--- config.mk ---
export PLATFORM = ihp-sg13g2
export DESIGN_NAME = piggy_uart_rx_cmd
export DESIGN_NICKNAME = d
export VERILOG_FILES = /design/src/rtl/piggy_uart_pkg.sv /design/src/rtl/piggy_uart_rx_core.sv /design/src/rtl/piggy_uart_rx_cmd.sv
export SDC_FILE = /design/constraint.sdc
export NUM_CORES = 1
export LEC_CHECK = 0
export ABC_CLOCK_PERIOD_IN_PS = 2500
export BUFFER_PORTS_ARGS = -buffer_cell sg13g2_buf_2
export CAP_MARGIN = 20
export CORE_MARGIN = 25
export CORE_UTILIZATION = 45
export CTS_BUF_LIST = sg13g2_buf_16
export CTS_CLUSTER_DIAMETER = 120
export DETAILED_ROUTE_END_ITERATION = 16
export GPL_TIMING_DRIVEN = 0
export SLEW_MARGIN = 30
export SYNTH_ARGS = -nofsm -noshare
export SYNTH_HDL_FRONTEND = slang
export SYNTH_SLANG_ARGS = --single-unit
--- constraint.sdc ---
create_clock -name clk -period 2.5 [get_ports clk]
set_clock_uncertainty 0.1 [all_clocks]
set_input_delay 0.375 -clock clk [delete_from_list [all_inputs] [get_ports clk]]
set_output_delay 0.375 -clock clk [all_outputs]
set_load 0.02 [all_outputs]
--- src/rtl/piggy_uart_pkg.sv ---
// +----------------------------------------------------------------------+
// | piggy_uart_pkg: shared UART constants, receiver states, commands.    |
// | Revision: 1.0                                                        |
// +----------------------------------------------------------------------+
`default_nettype none

package piggy_uart_pkg;

  // Default bit period; the transmitter uses the same value
  localparam int c_clks_per_bit_default = 87;

  typedef enum logic [2:0] {
    ST_IDLE    = 3'd0,
    ST_START   = 3'd1,
    ST_DATA    = 3'd2,
    ST_STOP    = 3'd3,
    ST_BREAK   = 3'd4,
    ST_CLEANUP = 3'd5
  } rx_state_t;

  localparam logic [7:0] c_cmd_report_uc = 8'h52;
  localparam logic [7:0] c_cmd_report_lc = 8'h72;
  localparam logic [7:0] c_cmd_clear_uc  = 8'h43;
  localparam logic [7:0] c_cmd_clear_lc  = 8'h63;

endpackage

`default_nettype wire

--- src/rtl/piggy_uart_rx_core.sv ---
// +----------------------------------------------------------------------+
// | piggy_uart_rx_core: 8N1 bit-level receiver with break handling.      |
// | Revision: 1.0                                                        |
// +----------------------------------------------------------------------+
`default_nettype none

module piggy_uart_rx_core
  import piggy_uart_pkg::*;
#(
  parameter int CLKS_PER_BIT = c_clks_per_bit_default
) (
  input  logic       clk,
  input  logic       rst_n,
  input  logic       i_Rx_Serial,
  output logic [7:0] o_Rx_Byte,
  output logic       o_Rx_DV,
  output logic       o_Rx_Active,
  output logic       o_Frame_Err
);

  localparam int                 c_cnt_w    = $clog2(CLKS_PER_BIT);
  localparam logic [c_cnt_w-1:0] c_cnt_mid  = c_cnt_w'((CLKS_PER_BIT - 1) / 2);
  localparam logic [c_cnt_w-1:0] c_cnt_last = c_cnt_w'(CLKS_PER_BIT - 1);

  logic [1:0]         r_sync;
  logic               w_rx_s;
  rx_state_t          r_state;
  logic [c_cnt_w-1:0] r_cnt;
  logic [2:0]         r_bit_idx;
  logic [7:0]         r_shift;

  assign w_rx_s = r_sync[1];

  // Synchronizer resets to the idle (high) line level
  always_ff @(posedge clk) begin
    if (!rst_n) begin
      r_sync <= 2'b11;
    end else begin
      r_sync <= {r_sync[0], i_Rx_Serial};
    end
  end

  always_ff @(posedge clk) begin
    if (!rst_n) begin
      r_state     <= ST_IDLE;
      r_cnt       <= '0;
      r_bit_idx   <= 3'd0;
      r_shift     <= 8'h00;
      o_Rx_Byte   <= 8'h00;
      o_Rx_DV     <= 1'b0;
      o_Frame_Err <= 1'b0;
      o_Rx_Active <= 1'b0;
    end else begin
      o_Rx_DV     <= 1'b0;
      o_Frame_Err <= 1'b0;
      case (r_state)
        ST_IDLE: begin
          r_cnt     <= '0;
          r_bit_idx <= 3'd0;
          if (!w_rx_s) begin
            r_state     <= ST_START;
            o_Rx_Active <= 1'b1;
          end
        end
        ST_START: begin
          if (r_cnt == c_cnt_mid) begin
            r_cnt <= '0;
            if (!w_rx_s) begin
              r_state <= ST_DATA;
            end else begin
              r_state     <= ST_IDLE;
              o_Rx_Active <= 1'b0;
            end
          end else begin
            r_cnt <= r_cnt + 1'b1;
          end
        end
        ST_DATA: begin
          if (r_cnt == c_cnt_last) begin
            r_cnt              <= '0;
            r_shift[r_bit_idx] <= w_rx_s;
            if (r_bit_idx == 3'd7) begin
              r_bit_idx <= 3'd0;
              r_state   <= ST_STOP;
            end else begin
              r_bit_idx <= r_bit_idx + 3'd1;
            end
          end else begin
            r_cnt <= r_cnt + 1'b1;
          end
        end
        ST_STOP: begin
          if (r_cnt == c_cnt_last) begin
            r_cnt <= '0;
            if (w_rx_s) begin
              o_Rx_Byte   <= r_shift;
              o_Rx_DV     <= 1'b1;
              o_Rx_Active <= 1'b0;
              r_state     <= ST_CLEANUP;
            end else begin
              o_Frame_Err <= 1'b1;
              r_state     <= ST_BREAK;
            end
          end else begin
            r_cnt <= r_cnt + 1'b1;
          end
        end
        // A held-low line is a break, not a new start bit
        ST_BREAK: begin
          r_cnt <= '0;
          if (w_rx_s) begin
            r_state     <= ST_IDLE;
            o_Rx_Active <= 1'b0;
          end
        end
        ST_CLEANUP: begin
          r_cnt   <= '0;
          r_state <= ST_IDLE;
        end
        default: begin
          r_cnt       <= '0;
          r_state     <= ST_IDLE;
          o_Rx_Active <= 1'b0;
        end
      endcase
    end
  end

endmodule

`default_nettype wire

--- src/rtl/piggy_uart_rx_cmd.sv ---
// +----------------------------------------------------------------------+
// | piggy_uart_rx_cmd: UART receiver with Report/Clear command decode.   |
// | Revision: 1.0                                                        |
// +----------------------------------------------------------------------+
`default_nettype none

module piggy_uart_rx_cmd
  import piggy_uart_pkg::*;
#(
  parameter int CLKS_PER_BIT = c_clks_per_bit_default
) (
  input  logic       clk,
  input  logic       rst_n,
  input  logic       i_Rx_Serial,
  output logic [7:0] o_Rx_Byte,
  output logic       o_Rx_DV,
  output logic       o_Rx_Active,
  output logic       o_Frame_Err,
  output logic       o_Cmd_Report,
  output logic       o_Cmd_Clear
);

  logic [7:0] w_rx_byte;
  logic       w_rx_dv;

  piggy_uart_rx_core #(
    .CLKS_PER_BIT (CLKS_PER_BIT)
  ) u_rx_core (
    .clk         (clk),
    .rst_n       (rst_n),
    .i_Rx_Serial (i_Rx_Serial),
    .o_Rx_Byte   (w_rx_byte),
    .o_Rx_DV     (w_rx_dv),
    .o_Rx_Active (o_Rx_Active),
    .o_Frame_Err (o_Frame_Err)
  );

  assign o_Rx_Byte = w_rx_byte;
  assign o_Rx_DV   = w_rx_dv;

  // Decoded off the registered byte so commands line up with the DV pulse
  assign o_Cmd_Report = w_rx_dv &&
                        ((w_rx_byte == c_cmd_report_uc) || (w_rx_byte == c_cmd_report_lc));
  assign o_Cmd_Clear  = w_rx_dv &&
                        ((w_rx_byte == c_cmd_clear_uc) || (w_rx_byte == c_cmd_clear_lc));

endmodule

`default_nettype wire

# [Yosys cells after proc, flatten, opt, wreduce, memory -nomap -nowiden]
# Cells that the tools add are included.
[op_classes] n_addsub=2 order_cmp=2 n_eq_ne=18 n_mux=25 bitwise=1 n_reduce_logical=15
[ops] op="8-bit by 7-bit equality test with 1-bit output (second input constant)" n=4
[ops] op="3-bit two-way mux" n=8
[ops] op="3-bit case mux with 5 select lines" n=1
[ops] op="7-bit two-way mux" n=2
[ops] op="7-bit case mux with 2 select lines" n=1
[ops] op="2-bit by 1-bit inequality test with 1-bit output (second input constant)" n=5
[ops] op="3-bit equality test (second input constant)" n=3
[ops] op="8-bit bitwise mux" n=1
[ops] op="1-bit two-way mux" n=8
[ops] op="7-bit by 1-bit adder with 7-bit output (second input constant)" n=1
[ops] op="7-bit by 6-bit equality test with 1-bit output (second input constant)" n=1
[ops] op="7-bit equality test (second input constant)" n=1
[ops] op="3-bit by 2-bit equality test with 1-bit output (second input constant)" n=2
[ops] op="3-bit case mux with 2 select lines" n=1
[ops] op="3-bit AND reduction" n=2
[ops] op="6-bit AND reduction" n=1
[ops] op="1-bit case mux with 5 select lines" n=1
[ops] op="3-bit by 4-bit less-than comparator with 1-bit output (second input constant)" n=1
[ops] op="2-bit AND reduction" n=2
[ops] op="4-bit AND reduction" n=1
[ops] op="2-bit OR reduction" n=2
[ops] op="3-bit by 1-bit adder with 3-bit output (second input constant)" n=1
[ops] op="1-bit demux with 3-bit select" n=1
[ops] op="3-bit by 1-bit equality test with 1-bit output (second input constant)" n=1
[ops] op="8 further kinds" n=11
[word_totals] reg_bits=34 input_bits=3 out_inout_bits=13 wordCells=72

# [Logic depth before layout (Yosys ltp)]
# Gate-level depths: netlist of the first run.
[depth] depth_word=5 depth_mapped=7 mapped_depth_nobuf=5

# [Hierarchy]
# Synthesis of the first run repeated with hierarchy kept, for this count alone.
[hier_totals] cells_unflattened=179 hier_area_um2=3215.0
[by_module_without_submodules] module="piggy_uart_rx_core" n_inst=1 cells_each=172 area_per_inst_um2=3149.7 seq_area_each_um2=1665.6
[by_module_without_submodules] module="piggy_uart_rx_cmd" n_inst=1 cells_each=7 area_per_inst_um2=65.3 seq_area_each_um2=0.0

# [Worst setup path after synthesis of the first run]
# OpenSTA, ideal clock, no wires.
[synth_timing] kind="reg-to-output" start="register u_rx_core.o_Rx_Byte[1]" end="output o_Cmd_Clear" arrival_time_ns=0.777 required_ns=2.025 setup_slack_ns=1.248 path_stages_with_launch=5 n_path_buf=0 cell_sequence="dfrbpq_1 -> inv_1 -> nor4_1 -> nand3_1 -> nor3_1"
[synth_via] elab_chain_cells=3 elab_cells_between_ends=4 classes_between="2 x eq/ne; 2 x reduce/logical"
[synth_lines] item="start, declared" line="piggy_uart_rx_core.sv:15" source="output logic [7:0] o_Rx_Byte,"
[synth_lines] item="start signal, assigned" line="piggy_uart_rx_core.sv:96" source="o_Rx_Byte <= r_shift;"
[synth_lines] item="8-bit by 7-bit equality test with 1-bit output" line="piggy_uart_rx_cmd.sv:45" source="((w_rx_byte == c_cmd_clear_uc) || (w_rx_byte == c_cmd_clear_lc));"
[synth_lines] item="1-bit logical OR (*)" line="piggy_uart_rx_cmd.sv:45"
[synth_lines] item="1-bit logical AND (*)" line="piggy_uart_rx_cmd.sv:44" source="assign o_Cmd_Clear = w_rx_dv &&"
[synth_lines] item="end, declared" line="piggy_uart_rx_cmd.sv:20" source="output logic o_Cmd_Clear"
# Mark *: on every way between the ends. The rest lies on a longest branch, timed or not.

# [Final worst setup path of the first run]
[layout_timing] start="register u_rx_core.r_state[0]" end="register u_rx_core.o_Rx_Byte[7]"
[layout_via] elab_chain_cells=2
[layout_lines] item="start, declared" line="piggy_uart_rx_core.sv:27" source="rx_state_t r_state;"
[layout_lines] item="start signal, assigned" line="piggy_uart_rx_core.sv:45" source="r_state <= ST_IDLE;"
[layout_lines] item="start signal, assigned" line="piggy_uart_rx_core.sv:61" source="r_state <= ST_START;"
[layout_lines] item="start signal, assigned" line="piggy_uart_rx_core.sv:69" source="r_state <= ST_DATA;"
[layout_lines] item="3-bit by 2-bit equality test with 1-bit output" line="piggy_uart_rx_core.sv:56" source="case (r_state)"
[layout_lines] item="3-bit AND reduction (no source line)"
# No other way between the ends.
# A chain may end at the register's enable or synchronous reset.

==> flow_summary.json, run 1 <==
{
  "clockPowerShare_pct": 48.3,
  "finalCritPeriodShare_pct": 64.3,
  "cp_max_fo": 8,
  "reg2reg_from": "u_rx_core.r_state[0]",
  "area_growth_pct": 27.3,
  "final_cell_mix": "dfrbpq_1 (34), tiehi (34), and2_1 (20)",
  "ioPinCount": 16,
  "antenna_left": 0,
  "dieHeight_um": 134,
  "fin_cells": 248,
  "hold_viol": 0,
  "cp.arrival_ns": 1.55,
  "place_congestion": 0.486,
  "seq_power_share_pct": 49.5,
  "die_w_um": 134,
  "syn-instance-count": 178,
  "switchingPower_mw": 0.218,
  "leakagePower_nw": 184,
  "multi_input_comb_area_um2": 1360,
  "clock_sinks": 34,
  "clock.fmax_mhz": 622,
  "seq_area_um2": 1670,
  "num_antenna_cells": 0,
  "post_cts_resized": 0,
  "first_pass_iters": 4,
  "worst_setup_path_start_kind": "register",
  "syn_area_um2": 3180,
  "cts_tree": "built",
  "clock_latency_ns": 0.16,
  "clockRootBuffer": "buf_16",
  "synth_cell_types": 31,
  "max_stage_delay_ns": 0.20,
  "end_kind": "register",
  "dp_hpwl_um": 4000,
  "tightestPinTransition_ns": 0.266,
  "yosys_warnings": 1,
  "clkTransAtPathRegs_ns": 0.02,
  "drive_gt1_share_pct": 13.7,
  "rsz0062_at_grt": "false",
  "via_per_inst": 5.35,
  "internal-power_mw": 1.28,
  "cts_setup_buffers": 0,
  "finalPower_mw": 1.50,
  "track_usage_pct": 4.22,
  "drc": 0,
  "wl_um": 5150,
  "vias": 1328,
  "hold_path_class": "reg2reg",
  "drv_fanout": 0,
  "coreArea_um2": 6630,
  "die_area_um2": 18000,
  "initial_core_util_pct": 48.0,
  "slew_viol_final": 0,
  "syn_area_per_cell_um2": 17.9,
  "path_cells": "buf_8 -> buf_1 -> nor2b_1 -> and2_1 -> nand3_1 -> buf_4 -> buf_1 -> mux2_1 -> and2_1",
  "cap_violations": 0,
  "drt_iter0_drc": 77,
  "synth-seq-cells": 34,
  "dp_cells": 233,
  "switching_share_pct": 14.6,
  "portBuffers": 15,
  "fillers": 350,
  "yosysSeqAreaShare_pct": 52.3,
  "grt_overflow": 0,
  "nets": 247,
  "period_minus_slack_ns": 1.61,
  "startpoint": "u_rx_core.r_state[0]",
  "fin_tns_setup_ns": 0,
  "numCtsBuffers": 9,
  "grt_pass1_vias": 1381,
  "critPathTopFamily": "simple AND/OR/NAND/NOR gates",
  "power-per-cell-area_nw_per_um2": 370,
  "num_rows": 21,
  "htree_levels": 3,
  "hp-start": "u_rx_core.r_sync[0]",
  "maxSlewHeadroom_pct": 89.4,
  "grt_max_degree": 9,
  "clockBufferDepth": 2,
  "hold_depth": 1,
  "grt_pass1_wl_um": 8420,
  "setup-violations-final": 0,
  "crit_type": "reg2reg",
  "r2r_cells": 9,
  "critical_path_depth": 9,
  "wl_per_cell_um": 20.8,
  "peakVddDrop_uv": 4900,
  "crit_required_ns": 2.44,
  "cp_slowest_cell": "nor2b_1",
  "tap_cells": 0,
  "antenna_found_initial": 0,
  "status": "complete, no violations",
  "combPwrFrac_pct": 2.1,
  "postCtsHoldBufs": 0,
  "worst-path-buf-inv": 4
}
through the flow:
stage	area (µm²)	setup WS, ns	hold WS, ns	utilization [%]
after CTS	4050	0.878	0.177	61.1
after global placement	3560	1.13	0.163	53.7
after detailed placement	3610	0.896	0.171	54.4
after floorplan	3420	1.25	0.153	-
after global routing	4050	0.762	0.194	61.1
final	4050	0.892	0.174	61.1
sequential cells by signal (all words and copies together) (netlist names):
| register | flops |
|---|---|
| u_rx_core.r_cnt | 7 |
| u_rx_core.r_bit_idx | 3 |
| u_rx_core.r_shift | 8 |
| u_rx_core.o_Rx_Active | 1 |
| u_rx_core.r_sync | 2 |
| u_rx_core.r_state | 3 |
| u_rx_core.o_Rx_DV | 1 |
| u_rx_core.o_Rx_Byte | 8 |
| u_rx_core.o_Frame_Err | 1 |
cell usage after synthesis:
cell | number | share of area (%)
dfrbpq_1 | 34 | 52
and2_1 | 20 | 5.7
nor2_1 | 16 | 3.6
mux2_1 | 15 | 8.6
inv_1 | 10 | 1.7
a21oi_1 | 8 | 2.3
nand4_1 | 7 | 2.4
nand2_1 | 6 | 1.4
nor3_1 | 6 | 1.7
nor4_1 | 6 | 2.1
o21ai_1 | 6 | 1.7
nand2b_1 | 5 | 1.4
nand3_1 | 4 | 1.1
xnor2_1 | 4 | 1.8
xor2_1 | 4 | 1.8
a22oi_1 | 3 | 1.0
and3_1 | 3 | 1.2
buf_2 | 3 | 0.86
buf_1 | 2 | 0.46
buf_4 | 2 | 0.91
nor2b_1 | 2 | 0.57
or2_1 | 2 | 0.57
or4_1 | 2 | 0.91
a221oi_1 | 1 | 0.46
buf_8 | 1 | 0.74
nand2_2 | 1 | 0.34
nand3b_1 | 1 | 0.40
nor3_2 | 1 | 0.51
nor4_2 | 1 | 0.68
or3_2 | 1 | 0.46
tiehi | 1 | 0.23
power groups by stage:
stage                     clock network, mW  logic [mW]  registers, mW
final                                 0.724      0.0320          0.741
after global routing                  0.759      0.0369          0.741
after CTS                             0.735      0.0314          0.741
after detailed placement                  0      0.0313          0.746
after global placement                    0      0.0289          0.746
after floorplan                           0      0.0222          0.746
layer usage:
layer	routed length (µm)	up-vias	global-route usage, %
Metal1	-	741	-
Metal2	2670	551	10.6
Metal3	2330	36	6.73
Metal4	161	0	0
Metal5	0	-	0
kinds of logic after synthesis:
kind of cell	synth area share, %
AO/OA/AOI/OAI	5.47
XOR/XNOR	3.65
buffers and inverters	4.68
flip-flops	52.3
multiplexers	8.55
other	0.228
AND/OR/NAND/NOR	25.1
worst paths after layout:
path	to	slack, ns
worst max-delay path	u_rx_core.o_Rx_Byte[7]	0.89
worst min-delay path	u_rx_core.r_sync[1]	0.17
worst max register to register	u_rx_core.o_Rx_Byte[7]	0.89
worst min register to register	u_rx_core.r_sync[1]	0.17
final cells by class:
cell class	count	area share, %
Sequential cell	34	41.1
Timing Repair Buffer	22	4.61
Clock inverter	6	0.806
Multi-Input combinational cell	125	33.6
Buffer	8	2.33
Tie cell	34	6.09
Inverter	10	1.34
Clock buffer	9	10.1
Note: power is estimated with default switching activity, not from simulation.
==> run 2: changes to the inputs <==
--- a/config.mk
+++ b/config.mk
@@ -5,7 +5,7 @@
 export SDC_FILE = /design/constraint.sdc
 export NUM_CORES = 1
 export LEC_CHECK = 0
-export ABC_CLOCK_PERIOD_IN_PS = 2500
+export ABC_CLOCK_PERIOD_IN_PS = 1500
 export BUFFER_PORTS_ARGS = -buffer_cell sg13g2_buf_2
 export CAP_MARGIN = 20
 export CORE_MARGIN = 25
==> constraint.sdc (replaced) <==
create_clock -name clk -period 1.5 [get_ports clk]
set_clock_uncertainty 0.1 [all_clocks]
set_input_delay 0.225 -clock clk [delete_from_list [all_inputs] [get_ports clk]]
set_output_delay 0.225 -clock clk [all_outputs]
set_load 0.02 [all_outputs]
==> run 2 against run 1 <==
Clock power increased by 67%. Die area is the same. First-iteration DRC count is 6.5% higher. Sequential power rose by 67%. Combinational power rose by 77%. Core utilization rose by 0.60 points. Hold slack lost 0.039 ns. Final area grew 0.99%. Sequential share of layout area shrank 0.40 points. Setup slack worse by 0.80 ns. Critical path type unchanged. Largest cell class unchanged.
==> flow_summary.json, run 2 (synthesis results as in run 1) <==
{
  "power-per-cell-area_nw_per_um2": 611,
  "antenna_found_initial": 0,
  "postPlaceCellArea_um2": 3610,
  "num_antenna_cells": 0,
  "maxSlewHeadroom_pct": 90.4,
  "drc": 0,
  "tap_cells": 0,
  "finalInstanceArea_um2": 4090,
  "peakVddDrop_uv": 8160,
  "combPwrFrac_pct": 2.3,
  "cap_violations": 0,
  "rsz0062_at_grt": "false",
  "initial_core_util_pct": 48.0,
  "track_usage_pct": 4.26,
  "clockBufferDepth": 2,
  "whs_ns": 0.135,
  "fin_cells": 251,
  "crit_type": "reg2reg",
  "switching_share_pct": 14.6,
  "place_congestion": 0.486,
  "cts_tree": "built",
  "period_minus_slack_ns": 1.41,
  "numCtsBuffers": 9,
  "die_area_um2": 18000,
  "via_per_inst": 5.37,
  "worst-path-buf-inv": 4,
  "grt_pass1_wl_um": 8500,
  "path_cells": "buf_8 -> buf_2 -> nor2b_2 -> and2_1 -> nand3_1 -> buf_4 -> buf_4 -> mux2_1 -> and2_1",
  "clockRootBuffer": "buf_16",
  "drv_fanout": 0,
  "end_kind": "register",
  "status": "complete, no violations",
  "slew_viol_final": 0,
  "cp.arrival_ns": 1.35,
  "dp_cells": 233,
  "num_rows": 21,
  "cp_slowest_cell": "dfrbpq_1",
  "leakagePower_nw": 181,
  "area_growth_pct": 28.5,
  "finalCritPeriodShare_pct": 93.9,
  "nets": 250,
  "clock.fmax_mhz": 710,
  "cp_max_fo": 8,
  "finalPower_mw": 2.50,
  "final_cell_mix": "dfrbpq_1 (34), tiehi (34), and2_1 (20), buf_2 (20), inv_1 (16)",
  "dp_hpwl_um": 4000,
  "setup_slack_ns": 0.0920,
  "first_pass_iters": 4,
  "setup-violations-final": 0,
  "vias": 1347,
  "drt_iter0_drc": 82,
  "tightestPinTransition_ns": 0.241,
  "htree_levels": 3,
  "clock_sinks": 34,
  "coreArea_um2": 6630,
  "place_worst_setup_slack_ns": -0.104,
  "portBuffers": 15,
  "internal-power_mw": 2.13,
  "dieHeight_um": 134,
  "hold_path_class": "in2reg",
  "wl_per_cell_um": 20.8,
  "top_regs": "u_rx_core.o_Rx_Byte: 8 flops, u_rx_core.r_shift: 8 flops, u_rx_core.r_cnt: 7 flops",
  "max_stage_delay_ns": 0.19,
  "metal4_length_um": 106,
  "clkTransAtPathRegs_ns": 0.02,
  "clockPowerShare_pct": 48.3,
  "worst_setup_path_start_kind": "register",
  "grt_pass1_vias": 1393,
  "dr_wl_metal3_um": 2370,
  "antenna_left": 0,
  "drive_gt1_share_pct": 15.5,
  "die_w_um": 134,
  "critPathTopFamily": "simple AND/OR/NAND/NOR gates",
  "clock_latency_ns": 0.16,
  "wl_um": 5230,
  "grt_max_degree": 9,
  "switchingPower_mw": 0.365,
  "crit_required_ns": 1.44,
  "seq_power_share_pct": 49.4,
  "hold_viol": 0,
  "grt_overflow": 0,
  "ioPinCount": 16,
  "metal2_length_um": 2750
}
-- run 2: cell types whose count changed in the layout (fill, tap and decap cells not counted) --
cell     before  now
buf_2        18   20
buf_4         2    3
nor2_1       16   15
nor2_2        0    1
nor2b_1       2    1
nor2b_2       0    1
-- run 2: layout make-up --
type	count	area [µm²]
Clock inverter	6	32.7
Clock buffer	9	408
Fill cell	353	2540
Inverter	10	54.4
Sequential cell	34	1670
Buffer	8	94.3
Multi-Input combinational cell	125	1370
Tie cell	34	247
Timing Repair Buffer	25	220
-- run 2: power by group through the flow --
stage / registers [mW] / logic, mW / clock network (mW)
5_1_grt: 1.24 / 0.0649 / 1.27
2_1_floorplan: 1.24 / 0.0370 / 0
3_3_place_gp: 1.24 / 0.0482 / 0
6_report: 1.24 / 0.0567 / 1.21
4_1_cts: 1.23 / 0.0530 / 1.23
3_5_place_dp: 1.24 / 0.0522 / 0
-- run 2: final timing paths --
kind                         from                      to  slack (ns)  depth (start not counted)
max          u_rx_core.r_state[0]  u_rx_core.o_Rx_Byte[7]        0.09                          9
max reg2reg  u_rx_core.r_state[0]  u_rx_core.o_Rx_Byte[7]        0.09                          9
min                   i_Rx_Serial     u_rx_core.r_sync[0]        0.14                          2
min reg2reg   u_rx_core.r_sync[0]     u_rx_core.r_sync[1]        0.17                          1
-- run 2: timing repair --
action,in CTS,in global routing
endpoints found under the setup margin,8,12
pin swaps,0,2
gates resized for setup,3,2
setup buffers,0,3
hold buffers,0,0
-- run 2: metal layers --
| layer | global-route usage (%) | vias to the layer above | part of all wire, % |
|---|---|---|---|
| Metal3 | 6.79 | 20 | 45 |
| Metal4 | 0 | 0 | 2.0 |
| Metal1 | - | 747 | - |
| Metal2 | 10.7 | 580 | 53 |
| Metal5 | 0 | - | 0 |
-- run 2: through the flow --
step                util [%]  setup TNS, ns
finish                  61.7              0
global route            61.7              0
CTS                     61.2              0
detailed placement      54.4         -0.781
global placement        53.7              0
floorplan                  -              0
